File: config.mk
export PLATFORM = ihp-sg13g2
export DESIGN_NAME = noc_inject_arbiter
export DESIGN_NICKNAME = d
export VERILOG_FILES = /design/src/rtl/noc_inject_arbiter_pkg.sv /design/src/rtl/noc_inject_arbiter_rr_pick.sv /design/src/rtl/noc_inject_arbiter.sv
export SDC_FILE = /design/constraint.sdc
export NUM_CORES = 1
export LEC_CHECK = 0
export BUFFER_PORTS_ARGS = -buffer_cell sg13g2_buf_2
export CAP_MARGIN = 20
export CORE_MARGIN = 24
export CORE_UTILIZATION = 33
export DETAILED_ROUTE_END_ITERATION = 8
export PLACE_DENSITY = 0.79
export RECOVER_POWER = 50
export SLEW_MARGIN = 30
export SYNTH_ARGS = -nofsm -noshare
export SYNTH_HDL_FRONTEND = slang
export SYNTH_SLANG_ARGS = --single-unit
File: constraint.sdc
create_clock -name noc_clk -period 0.9 [get_ports noc_clk]
set_input_delay 0.135 -clock noc_clk [delete_from_list [all_inputs] [get_ports noc_clk]]
set_output_delay 0.135 -clock noc_clk [all_outputs]
set_load 0.05 [all_outputs]
File: src/rtl/noc_inject_arbiter_pkg.sv
// +----------------------------------------------------------------------------+
// | noc_inject_arbiter_pkg: arbiter state encodings and flit field helpers.     |
// | Rev 1.0                                                                     |
// +----------------------------------------------------------------------------+
`default_nettype none

`ifndef Noc_Data_Width
`define Noc_Data_Width 32
`endif
`ifndef Noc_ID_Width
`define Noc_ID_Width 8
`endif

package noc_inject_arbiter_pkg;

  localparam int FLIT_W = `Noc_Data_Width;
  localparam int ID_W   = `Noc_ID_Width;

  typedef enum logic [0:0] {
    ARB_IDLE   = 1'b0,
    ARB_LOCKED = 1'b1
  } arb_state_e;

  // Header flits carry the source ID in the top field and the destination ID below it.
  function automatic logic [ID_W-1:0] flit_src_id(input logic [FLIT_W-1:0] flit);
    return flit[FLIT_W-1 -: ID_W];
  endfunction

  function automatic logic [ID_W-1:0] flit_dst_id(input logic [FLIT_W-1:0] flit);
    return flit[FLIT_W-ID_W-1 -: ID_W];
  endfunction

endpackage

`default_nettype wire

File: src/rtl/noc_inject_arbiter_rr_pick.sv
// +----------------------------------------------------------------------------+
// | noc_rr_pick: combinational round-robin picker, first eligible from ptr.    |
// | Rev 1.0                                                                     |
// +----------------------------------------------------------------------------+
`default_nettype none

module noc_rr_pick #(
  parameter int NUM_REQ = 4,
  parameter int IDX_W   = 2
) (
  input  logic [NUM_REQ-1:0] i_eligible,
  input  logic [IDX_W-1:0]   i_rr_ptr,
  output logic [IDX_W-1:0]   o_winner,
  output logic               o_found
);

  logic [IDX_W-1:0] w_idx;

  // Scan from the farthest offset back to rr_ptr so the closest eligible index wins last.
  always_comb begin
    o_found  = 1'b0;
    o_winner = '0;
    w_idx    = '0;
    for (int k = NUM_REQ - 1; k >= 0; k--) begin
      w_idx = IDX_W'((int'(i_rr_ptr) + k) % NUM_REQ);
      if (i_eligible[w_idx]) begin
        o_found  = 1'b1;
        o_winner = w_idx;
      end
    end
  end

endmodule

`default_nettype wire

File: src/rtl/noc_inject_arbiter.sv
// +----------------------------------------------------------------------------+
// | noc_inject_arbiter: packet-locked round-robin arbiter for router injection.|
// | Optional watchdog: define NOC_INJECT_ARB_TIMEOUT_EN.   Rev 1.0             |
// +----------------------------------------------------------------------------+
`default_nettype none

`ifndef Noc_Data_Width
`define Noc_Data_Width 32
`endif

module noc_inject_arbiter
  import noc_inject_arbiter_pkg::*;
#(
  parameter int NUM_REQ     = 4,
  parameter int TIMEOUT_CYC = 256,
  parameter int IDX_W       = 2
) (
  input  logic                              noc_clk,
  input  logic                              noc_rst_n,
  input  logic [NUM_REQ-1:0]                req_valid,
  output logic [NUM_REQ-1:0]                req_ready,
  input  logic [NUM_REQ*`Noc_Data_Width-1:0] req_flit,
  input  logic [NUM_REQ-1:0]                req_is_header,
  input  logic [NUM_REQ-1:0]                req_is_tail,
  output logic                              out_valid,
  input  logic                              out_ready,
  output logic [`Noc_Data_Width-1:0]        out_flit,
  output logic                              out_is_header,
  output logic                              out_is_tail,
  output logic [IDX_W-1:0]                  grant_id,
  output logic                              busy,
  output logic                              err_timeout
);

  arb_state_e          r_state;
  arb_state_e          w_state_nxt;
  logic [IDX_W-1:0]    r_grant_id;
  logic [IDX_W-1:0]    w_grant_nxt;
  logic [IDX_W-1:0]    r_rr_ptr;
  logic [IDX_W-1:0]    w_rr_nxt;
  logic [IDX_W-1:0]    w_grant_inc;
  logic [NUM_REQ-1:0]  w_eligible;
  logic [IDX_W-1:0]    w_pick;
  logic                w_found;
  logic                w_xfer;
  logic                w_timeout;
  logic [FLIT_W-1:0]   w_flit_arr [NUM_REQ];

  for (genvar gi = 0; gi < NUM_REQ; gi++) begin : g_unpack
    assign w_flit_arr[gi] = req_flit[gi*FLIT_W +: FLIT_W];
  end

  assign w_eligible = req_valid & req_is_header;

  noc_rr_pick #(
    .NUM_REQ (NUM_REQ),
    .IDX_W   (IDX_W)
  ) u_rr_pick (
    .i_eligible (w_eligible),
    .i_rr_ptr   (r_rr_ptr),
    .o_winner   (w_pick),
    .o_found    (w_found)
  );

  assign w_grant_inc = (r_grant_id == IDX_W'(NUM_REQ - 1)) ? '0 : r_grant_id + 1'b1;
  assign w_xfer      = (r_state == ARB_LOCKED) & req_valid[r_grant_id] & out_ready;

  always_ff @(posedge noc_clk or negedge noc_rst_n) begin
    if (!noc_rst_n) begin
      r_state    <= ARB_IDLE;
      r_grant_id <= '0;
      r_rr_ptr   <= '0;
    end else begin
      r_state    <= w_state_nxt;
      r_grant_id <= w_grant_nxt;
      r_rr_ptr   <= w_rr_nxt;
    end
  end

  // IDLE never forwards anything, which costs one bubble cycle per packet.
  always_comb begin
    w_state_nxt   = r_state;
    w_grant_nxt   = r_grant_id;
    w_rr_nxt      = r_rr_ptr;
    req_ready     = '0;
    out_valid     = 1'b0;
    out_flit      = '0;
    out_is_header = 1'b0;
    out_is_tail   = 1'b0;
    case (r_state)
      ARB_IDLE: begin
        if (w_found) begin
          w_grant_nxt = w_pick;
          w_state_nxt = ARB_LOCKED;
        end
      end
      ARB_LOCKED: begin
        out_valid             = req_valid[r_grant_id];
        out_flit              = w_flit_arr[r_grant_id];
        out_is_header         = req_is_header[r_grant_id];
        out_is_tail           = req_is_tail[r_grant_id];
        req_ready[r_grant_id] = out_ready;
        if ((w_xfer && req_is_tail[r_grant_id]) || w_timeout) begin
          w_state_nxt = ARB_IDLE;
          w_rr_nxt    = w_grant_inc;
        end
      end
    endcase
  end

  assign grant_id = r_grant_id;
  assign busy     = (r_state == ARB_LOCKED);

`ifdef NOC_INJECT_ARB_TIMEOUT_EN
  localparam int STALL_W = $clog2(TIMEOUT_CYC + 1);

  logic [STALL_W-1:0] r_stall_cnt;
  logic               r_err_timeout;

  // Fires on the TIMEOUT_CYC-th consecutive stalled LOCKED cycle.
  assign w_timeout = (r_state == ARB_LOCKED) && !w_xfer &&
                     (r_stall_cnt == STALL_W'(TIMEOUT_CYC - 1));

  always_ff @(posedge noc_clk or negedge noc_rst_n) begin
    if (!noc_rst_n) begin
      r_stall_cnt   <= '0;
      r_err_timeout <= 1'b0;
    end else begin
      if ((r_state != ARB_LOCKED) || w_xfer || w_timeout) begin
        r_stall_cnt <= '0;
      end else begin
        r_stall_cnt <= r_stall_cnt + 1'b1;
      end
      if (w_timeout) begin
        r_err_timeout <= 1'b1;
`ifndef SYNTHESIS
        $display("noc_inject_arbiter: watchdog timeout, grant %0d force-released", r_grant_id);
`endif
      end
    end
  end

  assign err_timeout = r_err_timeout;
`else
  logic w_unused_timeout_cfg;

  // Watchdog limit has no effect when the watchdog is not built.
  assign w_unused_timeout_cfg = (TIMEOUT_CYC != 0);
  assign w_timeout            = 1'b0;
  assign err_timeout          = 1'b0;
`endif

endmodule

`default_nettype wire
==> results.tsv, run 1 <==
stage	metric	value	unit
worst_setup_path	path_max_fanout	8	
die	start_util	34.1	%
worst_setup_path	r2r_cells	6	
sta	drv_fanout	0	
power_and_ir_drop	p_leak	0.186	µW
synth	ys_ff_latch	5	
sta	worstMarginPinSlew	152	ps
layout	final_nets	485	
sta	max-slew-margin-rel	93.9	%
global_routing	antenna_found_initial	0	
global_routing	overflow	0	
die	core	7150	µm²
global_routing	grt_max_degree	9	
sta	skew	2.38	ps
layout	layout-drive-gt1-share	75.1	%
worst_setup_path	worstPathCellList	buf_8, buf_8, mux4_1, and2_2, buf_4	
worst_setup_path	r2r_setup_slack	-110	ps
power_and_ir_drop	netSwitchingPower	3560	µW
worst_setup_path	worstSetupEndpointType	primary output	
power_and_ir_drop	vdd_drop_max	10.7	mV
sta	slew_viol_final	0	
sta	final_hold_viol_count	0	
global_routing	grt_usage	8.91	%
sta	setup_tns	-6760	ps
cts	clk_pin_slew	30	ps
layout	syn_to_final_growth	115	%
die	die_w	134	µm
drt	drtPass1Iterations	4	
worst_setup_path	max_stage_delay	230	ps
status	outcome	finished with violations	
place	dp_cells	331	
place	numPortBuffers	184	
drt	vias	1815	
cts	root_buffer	buf_4	
synth	avgSynthCellArea	18.9	µm²
power_and_ir_drop	p_per_area	1640	nW/µm²
drt	via_per_inst	5.32	
cts	numCtsBuffers	3	
die	die-height	134	µm
cts	clk_path_buf_depth	2	
layout	finalNonFillerCells	341	
power_and_ir_drop	clkPwrFrac	2.2	%
die	num_rows	22	
sta	fmax	893	MHz
global_routing	grt_pass1_wl	17000	µm
worst_setup_path	crit_slowest_cell	mux4_1	
drt	wl_per_cell	36.2	µm
layout	multiInputGateArea	2100	µm²
place	place_ws	-74.5	ps
cts	cts.htree.levels	1	
sta	finalSetupViolCount	42	
synth	synth-simple-area-share	20.7	%
layout	antenna_cells	0	
synth	syn_area	2440	µm²
synth	yosys.area.top_type	mux4_1	
synth	synth_compound_area_share	5.73	%
worst_setup_path	startpoint_type	flop	
synth	ys_types	23	
place	dp_hpwl	10300	µm
synth	yosysWarnings	1	
cts	cts.sinks	5	
drt	drt_iter0_drc	139	
synth	synth_comb_area_leader	multiplexers	
synth	synth-xor-area-share	0.595	%
cts	holdBufCountCts	0	
sta	post-route-min-period	1120	ps
synth	syn_inst	129	
global_routing	grt_pass1_vias	2002	
power_and_ir_drop	cellInternalPower	5020	µW
worst_setup_path	path_class	flop to primary output	
sta	timing.final.crit_share	124	%
cts	clk_latency	160	ps
synth	synth_area_leaders	mux4_1, and2_1, dfrbpq_1	
drt	remaining_drc_errors	0	
synth	synth_top_area_share	54.7	%
place	gp_congestion	0.630	
layout	regArea	250	µm²
synth	synthMuxAreaShare	55.4	%
die	boundaryPins	186	
sta	worst_slack	-220	ps
die	die_area	17900	µm²
worst_setup_path	crit_top_cell	buf_8	
drt	routed_wl	12300	µm
worst_setup_path	reg2reg_to	busy$_DFF_PN0_	
worst_setup_path	crit-reg2reg-launch	grant_id[0]$_DFFE_PN0P_	
worst_setup_path	cp.arrival	980	ps
die	tap_cells	0	
sta	rsz0062_at_grt	yes	
status	failed_checks	setup timing	
power_and_ir_drop	seq_power_share	6.5	%
layout	fillers	321	
power_and_ir_drop	swShare	41.5	%
power_and_ir_drop	combPwrFrac	91.4	%
worst_setup_path	crit_required	760	ps
drt	drtAntennaViolNets	0	
hold_path	hold_class	input pin to async pin	
synth	synth_nets	272	
cts	cts_tree	done	
flow_run	max-cap-violations	0	
synth	synth.yosys.seq_area_share	10.0	%
[cells by family after synthesis]
group,Yosys count
AND/OR/NAND/NOR,57
multiplexers,36
buffers and inverters,16
AO/OA/AOI/OAI,13
flip-flops,5
XOR/XNOR,1
other,1
[worst max path at each step]
stage,start,end,slack [ps],cells after the start
floorplan,grant_id[0]$_DFFE_PN0P_,out_flit[12],-140,5
global placement,grant_id[0]$_DFFE_PN0P_,out_flit[13],-70,5
detailed placement,grant_id[0]$_DFFE_PN0P_,out_flit[13],-70,5
CTS,grant_id[0]$_DFFE_PN0P_,out_flit[31],-200,5
global route,grant_id[0]$_DFFE_PN0P_,out_flit[14],-260,5
finish,grant_id[0]$_DFFE_PN0P_,out_flit[14],-220,5
[cell usage after synthesis]
library cell and instances:
and2_1 36, mux4_1 35, buf_1 8, nand2_1 7, dfrbpq_1 5, nand3_1 4
nor2_1 4, o21ai_1 4, a21oi_1 3, buf_2 3, buf_8 3, a21o_1 2
a221oi_1 2, a22oi_1 2, nand4_1 2, nor3_1 2, buf_4 1, inv_1 1
mux2_1 1, nand3b_1 1, nor2b_1 1, tielo 1, xnor2_1 1
[per-layer routing]
layer   vias to the layer above  track usage (%)  routed length, µm
Metal5                        -                0                  0
Metal4                        0                0                184
Metal3                       20             12.4               4860
Metal2                      821             24.7               7290
Metal1                      974                -                  -
[power by group through the flow]
| stage | Sequential, µW | Clock [µW] | Combinational [µW] |
|---|---|---|---|
| after CTS | 552 | 188 | 7590 |
| after global placement | 559 | 0 | 6260 |
| after global routing | 570 | 202 | 8160 |
| after detailed placement | 558 | 0 | 6330 |
| final | 554 | 185 | 7850 |
| after floorplan | 621 | 0 | 4660 |
[through the flow]
stage / hold slack (ps) / instance area, µm² / utilization (%) / total power (µW)
finish: 248 / 5250 / 73.4 / 8590
global placement: 323 / 4570 / 63.9 / 6820
floorplan: 232 / 2700 / - / 5280
detailed placement: 330 / 4570 / 63.9 / 6890
global route: 252 / 5250 / 73.4 / 8930
CTS: 188 / 5160 / 72.2 / 8330
[critical path, delay by kind of cell (launching register included)]
| kind | cells | cell delay (ps) |
|---|---|---|
| DFF | 1 | 200 |
| and+or+nand+nor | 1 | 100 |
| muxes | 1 | 230 |
| buffers and inverters | 3 | 300 |
[state kept, by name (all words and copies together), names as in the netlist]
signal / cells
r_rr_ptr: 2
busy: 1
grant_id: 2
[what timing repair did]
| action | CTS | global route |
|---|---|---|
| resized for setup | 73 | 8 |
| setup buffers | 6 | 0 |
| setup endpoints to repair | 42 | 43 |
| pin swaps | 4 | 4 |
[cells in the final DEF, fill, tap and decap left out]
cell type / count
mux2_1: 1
a21oi_1: 3
tielo: 1
dfrbpq_2: 3
xnor2_1: 1
nand3_1: 4
buf_8: 46
buf_4: 14
nor2b_1: 1
and2_2: 35
mux4_1: 35
nand4_1: 2
buf_1: 13
a22oi_1: 2
buf_16: 3
nand2_1: 6
nor2_2: 2
a21o_1: 2
o21ai_1: 4
a221oi_1: 2
and2_1: 1
nand2_2: 1
inv_1: 2
nor2_1: 2
nor3_2: 2
nand3b_1: 1
dfrbpq_1: 2
buf_2: 150
[final cells by class]
| cell class | instances | share of cell area, % |
|---|---|---|
| Multi-Input combinational cell | 107 | 40.0 |
| Tie cell | 1 | 0.138 |
| Inverter | 1 | 0.104 |
| Clock buffer | 3 | 0.830 |
| Clock inverter | 1 | 0.104 |
| Timing Repair Buffer | 223 | 54.0 |
| Sequential cell | 5 | 4.77 |
(Power assumes the default switching activity.)
==> run 2: changes to the inputs <==
Settings changed: CORE_MARGIN 24 to 30.
==> results.tsv, run 2 (same netlist as run 1, synthesis figures left out) <==
stage	metric	value	unit	change
status	outcome	finished with violations		
status	failed_checks	setup timing		
sta	skew	1.97	ps	-0.415 ps
drt	via_per_inst	5.88		+10%
power_and_ir_drop	vdd_drop_max	19.5	mV	+82%
layout	finalNonFillerCells	331		-2.9%
drt	drt-metal2-wl	8750	µm	+20%
sta	fmax	864	MHz	-3.2%
drt	wl_metal3	5240	µm	+7.9%
layout	multiInputGateArea	2100	µm²	unchanged
die	start_util	34.3	%	+0.19 points
sta	final_hold_viol_count	0		unchanged
worst_setup_path	startpoint_type	flop		
cts	clk_pin_slew	30	ps	about the same
global_routing	grt_pass1_wl	19100	µm	+12%
worst_setup_path	cp.arrival	1020	ps	+40 ps
power_and_ir_drop	p_per_area	1670	nW/µm²	+1.9%
sta	worstMarginPinSlew	158	ps	+6.03 ps
cts	cts_tree	done		
drt	wl_per_cell	43.7	µm	+21%
worst_setup_path	path_max_fanout	8		unchanged
cts	clk_latency	160	ps	about the same
layout	mostFrequentLayoutCells	buf_2, buf_8, mux4_1, and2_2, buf_1		
sta	finalSetupViolCount	42		unchanged
sta	rsz0062_at_grt	yes		
die	num_rows	22		unchanged
layout	regArea	250	µm²	unchanged
place	numPortBuffers	184		unchanged
cts	cts.sinks	5		unchanged
drt	routed_wl	14500	µm	+17%
drt	drt_iter0_drc	179		+29%
place	dp_cells	322		-2.7%
flow_run	max-cap-violations	0		unchanged
drt	vias	1945		+7.2%
worst_setup_path	worstSetupEndpointType	primary output		
sta	fin_hold_ws	247	ps	-1.06 ps
sta	worst_slack	-257	ps	-37.2 ps
die	die_w	146	µm	+9.0%
die	boundaryPins	186		unchanged
sta	drv_fanout	0		unchanged
layout	layout-drive-gt1-share	75.8	%	+0.76 points
sta	timing.final.crit_share	129	%	+4.1 points
worst_setup_path	reg2reg_to	busy$_DFF_PN0_		
drt	drtPass1Iterations	4		unchanged
layout	fillers	281		-12%
global_routing	grt_pass1_vias	1919		-4.1%
hold_path	hold_class	input pin to async pin		
worst_setup_path	crit-reg2reg-launch	grant_id[0]$_DFFE_PN0P_		
place	placed_cell_area	4310	µm²	-5.6%
die	tap_cells	0		unchanged
sta	post-route-min-period	1160	ps	+37.2 ps
drt	top_layer_used	Metal4		
global_routing	grt_usage	8.69	%	-0.22 points
layout	final_nets	475		-2.1%
sta	max-slew-margin-rel	93.7	%	-0.24 points
global_routing	overflow	0		unchanged
place	gp_congestion	0.643		+2.1%
worst_setup_path	r2r_cells	6		unchanged
worst_setup_path	path_class	flop to primary output		
layout	syn_to_final_growth	111	%	
cts	clk_path_buf_depth	2		unchanged
layout	final_cell_area	5140	µm²	-2.1%
die	die_area	21300	µm²	+19%
sta	slew_viol_final	0		unchanged
drt	wl_metal4	482	µm	+160%
drt	drtAntennaViolNets	0		unchanged
global_routing	antenna_found_initial	0		unchanged
worst_setup_path	crit_required	760	ps	about the same
die	die-height	146	µm	+9.0%
die	core	7110	µm²	-0.56%
cts	cts.htree.levels	1		unchanged
cts	numCtsBuffers	3		unchanged
place	place_ws	-165	ps	-90.7 ps
power_and_ir_drop	p_leak	0.197	µW	+5.8%
layout	final_common_cell	buf_2		
cts	root_buffer	buf_4		
worst_setup_path	r2r_setup_slack	-190	ps	-80 ps
layout	antenna_cells	0		unchanged
place	dp_hpwl	12700	µm	+23%
drt	remaining_drc_errors	0		unchanged
global_routing	grt_max_degree	9		unchanged
## run 2: stage by stage
stage | utilization, % | power (µW) | setup TNS [ps]
floorplan | - | 5280 | -3820
global placement | 60.7 | 6430 | -3510
detailed placement | 60.7 | 6480 | -3830
CTS | 71.3 | 8390 | -9050
global route | 72.3 | 8810 | -10690
finish | 72.3 | 8560 | -9030
## run 2: repair_timing
action / in CTS / in global routing
hold buffers: 0 / 0
pin swaps: 15 / 2
endpoints found under the setup margin: 43 / 43
setup buffers: 3 / 4
resized for setup: 95 / 8
gates cloned: 0 / 0
## run 2: area by class of cell
class / instances / area share, %
Timing Repair Buffer: 213 / 52.9
Multi-Input combinational cell: 107 / 40.9
Sequential cell: 5 / 4.87
Clock buffer: 3 / 0.848
Inverter: 1 / 0.212
Tie cell: 1 / 0.141
Clock inverter: 1 / 0.106
## run 2: worst max-delay path by stage
stage | cells past startpoint | slack, ps | startpoint | to
after global placement | 4 | -130 | grant_id[0]$_DFFE_PN0P_ | out_flit[21]
final | 4 | -260 | grant_id[0]$_DFFE_PN0P_ | out_flit[11]
after detailed placement | 4 | -170 | grant_id[0]$_DFFE_PN0P_ | out_flit[9]
after global routing | 4 | -300 | grant_id[0]$_DFFE_PN0P_ | out_flit[11]
after CTS | 4 | -250 | grant_id[0]$_DFFE_PN0P_ | out_flit[9]
after floorplan | 5 | -140 | grant_id[0]$_DFFE_PN0P_ | out_flit[12]
## run 2: where the power goes
part | internal [µW] | total [µW] | switching [µW]
sequential | 455 | 606 | 151
clock | 125 | 189 | 64.1
combinational | 4350 | 7770 | 3420
total | 4930 | 8560 | 3630
## run 2: worst max-delay path, cell delays in order, from the launching register on
cell      delay (ps)
dfrbpq_2         280
buf_8            140
mux4_1           230
and2_2           110
buf_8             90
## run 2: per-layer routing
| layer | track usage [%] | vias to the layer above |
|---|---|---|
| Metal2 | 25.2 | 929 |
| Metal4 | 0.147 | 0 |
| Metal5 | 0 | - |
| Metal3 | 11.1 | 65 |
| Metal1 | - | 951 |
==> run 3: changes to the inputs <==
Settings changed: SKIP_LAST_GASP set to 1.
==> results.tsv, run 3 (same netlist as run 1, synthesis figures left out) <==
stage	metric	value	unit	change
worst_setup_path	path_max_fanout	8		unchanged
die	num_rows	22		unchanged
hold_path	hold_class	input pin to async pin		
sta	finalSetupViolCount	42		unchanged
drt	routed_wl	14500	µm	+0.12%
drt	drtAntennaViolNets	0		unchanged
sta	max-slew-margin-rel	93.7	%	about the same
cts	cts.sinks	5		unchanged
cts	cts.htree.levels	1		unchanged
status	failed_checks	setup timing		
place	dp_hpwl	12700	µm	unchanged
layout	antenna_cells	0		unchanged
worst_setup_path	path_class	flop to primary output		
cts	holdBufCountCts	0		unchanged
global_routing	antenna_found_initial	0		unchanged
drt	drtPass1Iterations	4		unchanged
die	start_util	34.3	%	unchanged
sta	drv_fanout	0		unchanged
worst_setup_path	cp.arrival	1020	ps	about the same
flow_run	max-cap-violations	0		unchanged
global_routing	grt.metal4_usage	0.315	%	+0.17 points
cts	clk_latency	160	ps	about the same
layout	final_common_cell	buf_2		
cts	clk_pin_slew	30	ps	about the same
die	die_w	146	µm	unchanged
worst_setup_path	r2r_setup_slack	-190	ps	about the same
global_routing	grt_usage	8.70	%	+0.018 points
layout	utilization	71.9	%	-0.43 points
global_routing	grt_pass1_wl	19100	µm	+0.12%
sta	worst_slack	-258	ps	-0.505 ps
power_and_ir_drop	p_leak	0.197	µW	-0.10%
global_routing	overflow	0		unchanged
cts	root_buffer	buf_4		
drt	drt_iter0_drc	155		-13%
die	core	7110	µm²	unchanged
die	die_area	21300	µm²	unchanged
worst_setup_path	worstSetupEndpointType	primary output		
drt	vias	1923		-1.1%
place	gp_congestion	0.643		unchanged
layout	mostFrequentLayoutCells	buf_2, buf_8, mux4_1, and2_2, buf_1		
die	die-height	146	µm	unchanged
cts	numCtsBuffers	3		unchanged
cts	clk_path_buf_depth	2		unchanged
layout	final_nets	475		unchanged
sta	post-route-min-period	1160	ps	+0.505 ps
cts	cts_tree	done		
global_routing	grt_pass1_vias	1917		-0.10%
status	outcome	finished with violations		
sta	final_hold_viol_count	0		unchanged
worst_setup_path	crit_required	760	ps	about the same
sta	slew_viol_final	0		unchanged
sta	timing.final.crit_share	129	%	about the same
die	tap_cells	0		unchanged
power_and_ir_drop	p_per_area	1660	nW/µm²	-0.16%
sta	fmax	864	MHz	about the same
global_routing	grt_use_metal3	11.0	%	-0.049 points
sta	worstMarginPinSlew	158	ps	+0.0992 ps
drt	via_per_inst	5.81		-1.1%
worst_setup_path	startpoint_type	flop		
global_routing	gr-max-usage-layer	Metal2		
drt	wl_per_cell	43.8	µm	+0.12%
layout	syn_to_final_growth	109	%	
die	boundaryPins	186		unchanged
place	numPortBuffers	184		unchanged
global_routing	grt_max_degree	9		unchanged
sta	skew	2.44	ps	+0.472 ps
layout	layout-drive-gt1-share	75.8	%	unchanged
power_and_ir_drop	vdd_drop_max	19.4	mV	-0.50%
sta	rsz0062_at_grt	yes		
place	place_ws	-165	ps	unchanged
global_routing	metal2_usage	25.2	%	about the same
drt	remaining_drc_errors	0		unchanged
## run 3: cell count changes in the layout (fill, tap and decap cells not counted)
cell and delta:
buf_16 -1, buf_2 +1, buf_4 -1, buf_8 +1, inv_2 +1, inv_4 -1
## run 3: where the power goes
part	switching, µW	total [µW]	internal, µW
clock	65.2	190	125
combinational	3400	7700	4310
sequential	149	604	455
total	3610	8500	4890
## run 3: what timing repair did
action | CTS | global route
resized for setup | 94 | 5
setup endpoints to repair | 43 | 43
setup buffers | 3 | 4
pin swaps | 15 | 3
## run 3: per-layer routing
metal   share of wire [%]  wire [µm]
Metal2                 61       8870
Metal3                 36       5190
Metal4                2.9        427
Metal5                  0          0
## run 3: layout make-up
type / count / area, µm²
multi-input cells: 107 / 2100
repair buffers: 213 / 2690
clock buffers: 3 / 43.5
tie cells: 1 / 7.26
flip-flops and latches: 5 / 250
inverters: 1 / 7.26
clock inverters: 1 / 5.44
fillers: 290 / 2000
## run 3: critical path, stage by stage, from the launching register on
cell and delay (ps):
dfrbpq_2 280, buf_8 140, mux4_1 240, and2_2 110
buf_8 90
## run 3: path summary, 6_finish.rpt
| check | from | end | depth (start not counted) |
|---|---|---|---|
| setup / recovery | grant_id[0]$_DFFE_PN0P_ | out_flit[9] | 4 |
| hold / removal | noc_rst_n | grant_id[0]$_DFFE_PN0P_ | 1 |
| setup reg to reg | grant_id[0]$_DFFE_PN0P_ | busy$_DFF_PN0_ | 6 |
| hold reg to reg | r_rr_ptr[0]$_DFFE_PN0P_ | r_rr_ptr[0]$_DFFE_PN0P_ | 2 |
| max in group asynchronous | noc_rst_n | grant_id[1]$_DFFE_PN0P_ | 1 |
| min in group noc_clk | req_is_header[0] | grant_id[1]$_DFFE_PN0P_ | 4 |
## run 3: stage by stage
stage / setup TNS (ps) / cells / hold WS [ps] / power [µW] / cell area (µm²)
after global routing: -10750 / 331 / 259 / 8760 / 5110
final: -9070 / 331 / 248 / 8500 / 5110
after global placement: -3510 / 322 / 323 / 6430 / 4310
after detailed placement: -3830 / 322 / 334 / 6480 / 4310
after floorplan: -3820 / 129 / 232 / 5280 / 2700
after CTS: -9060 / 329 / 187 / 8370 / 5060
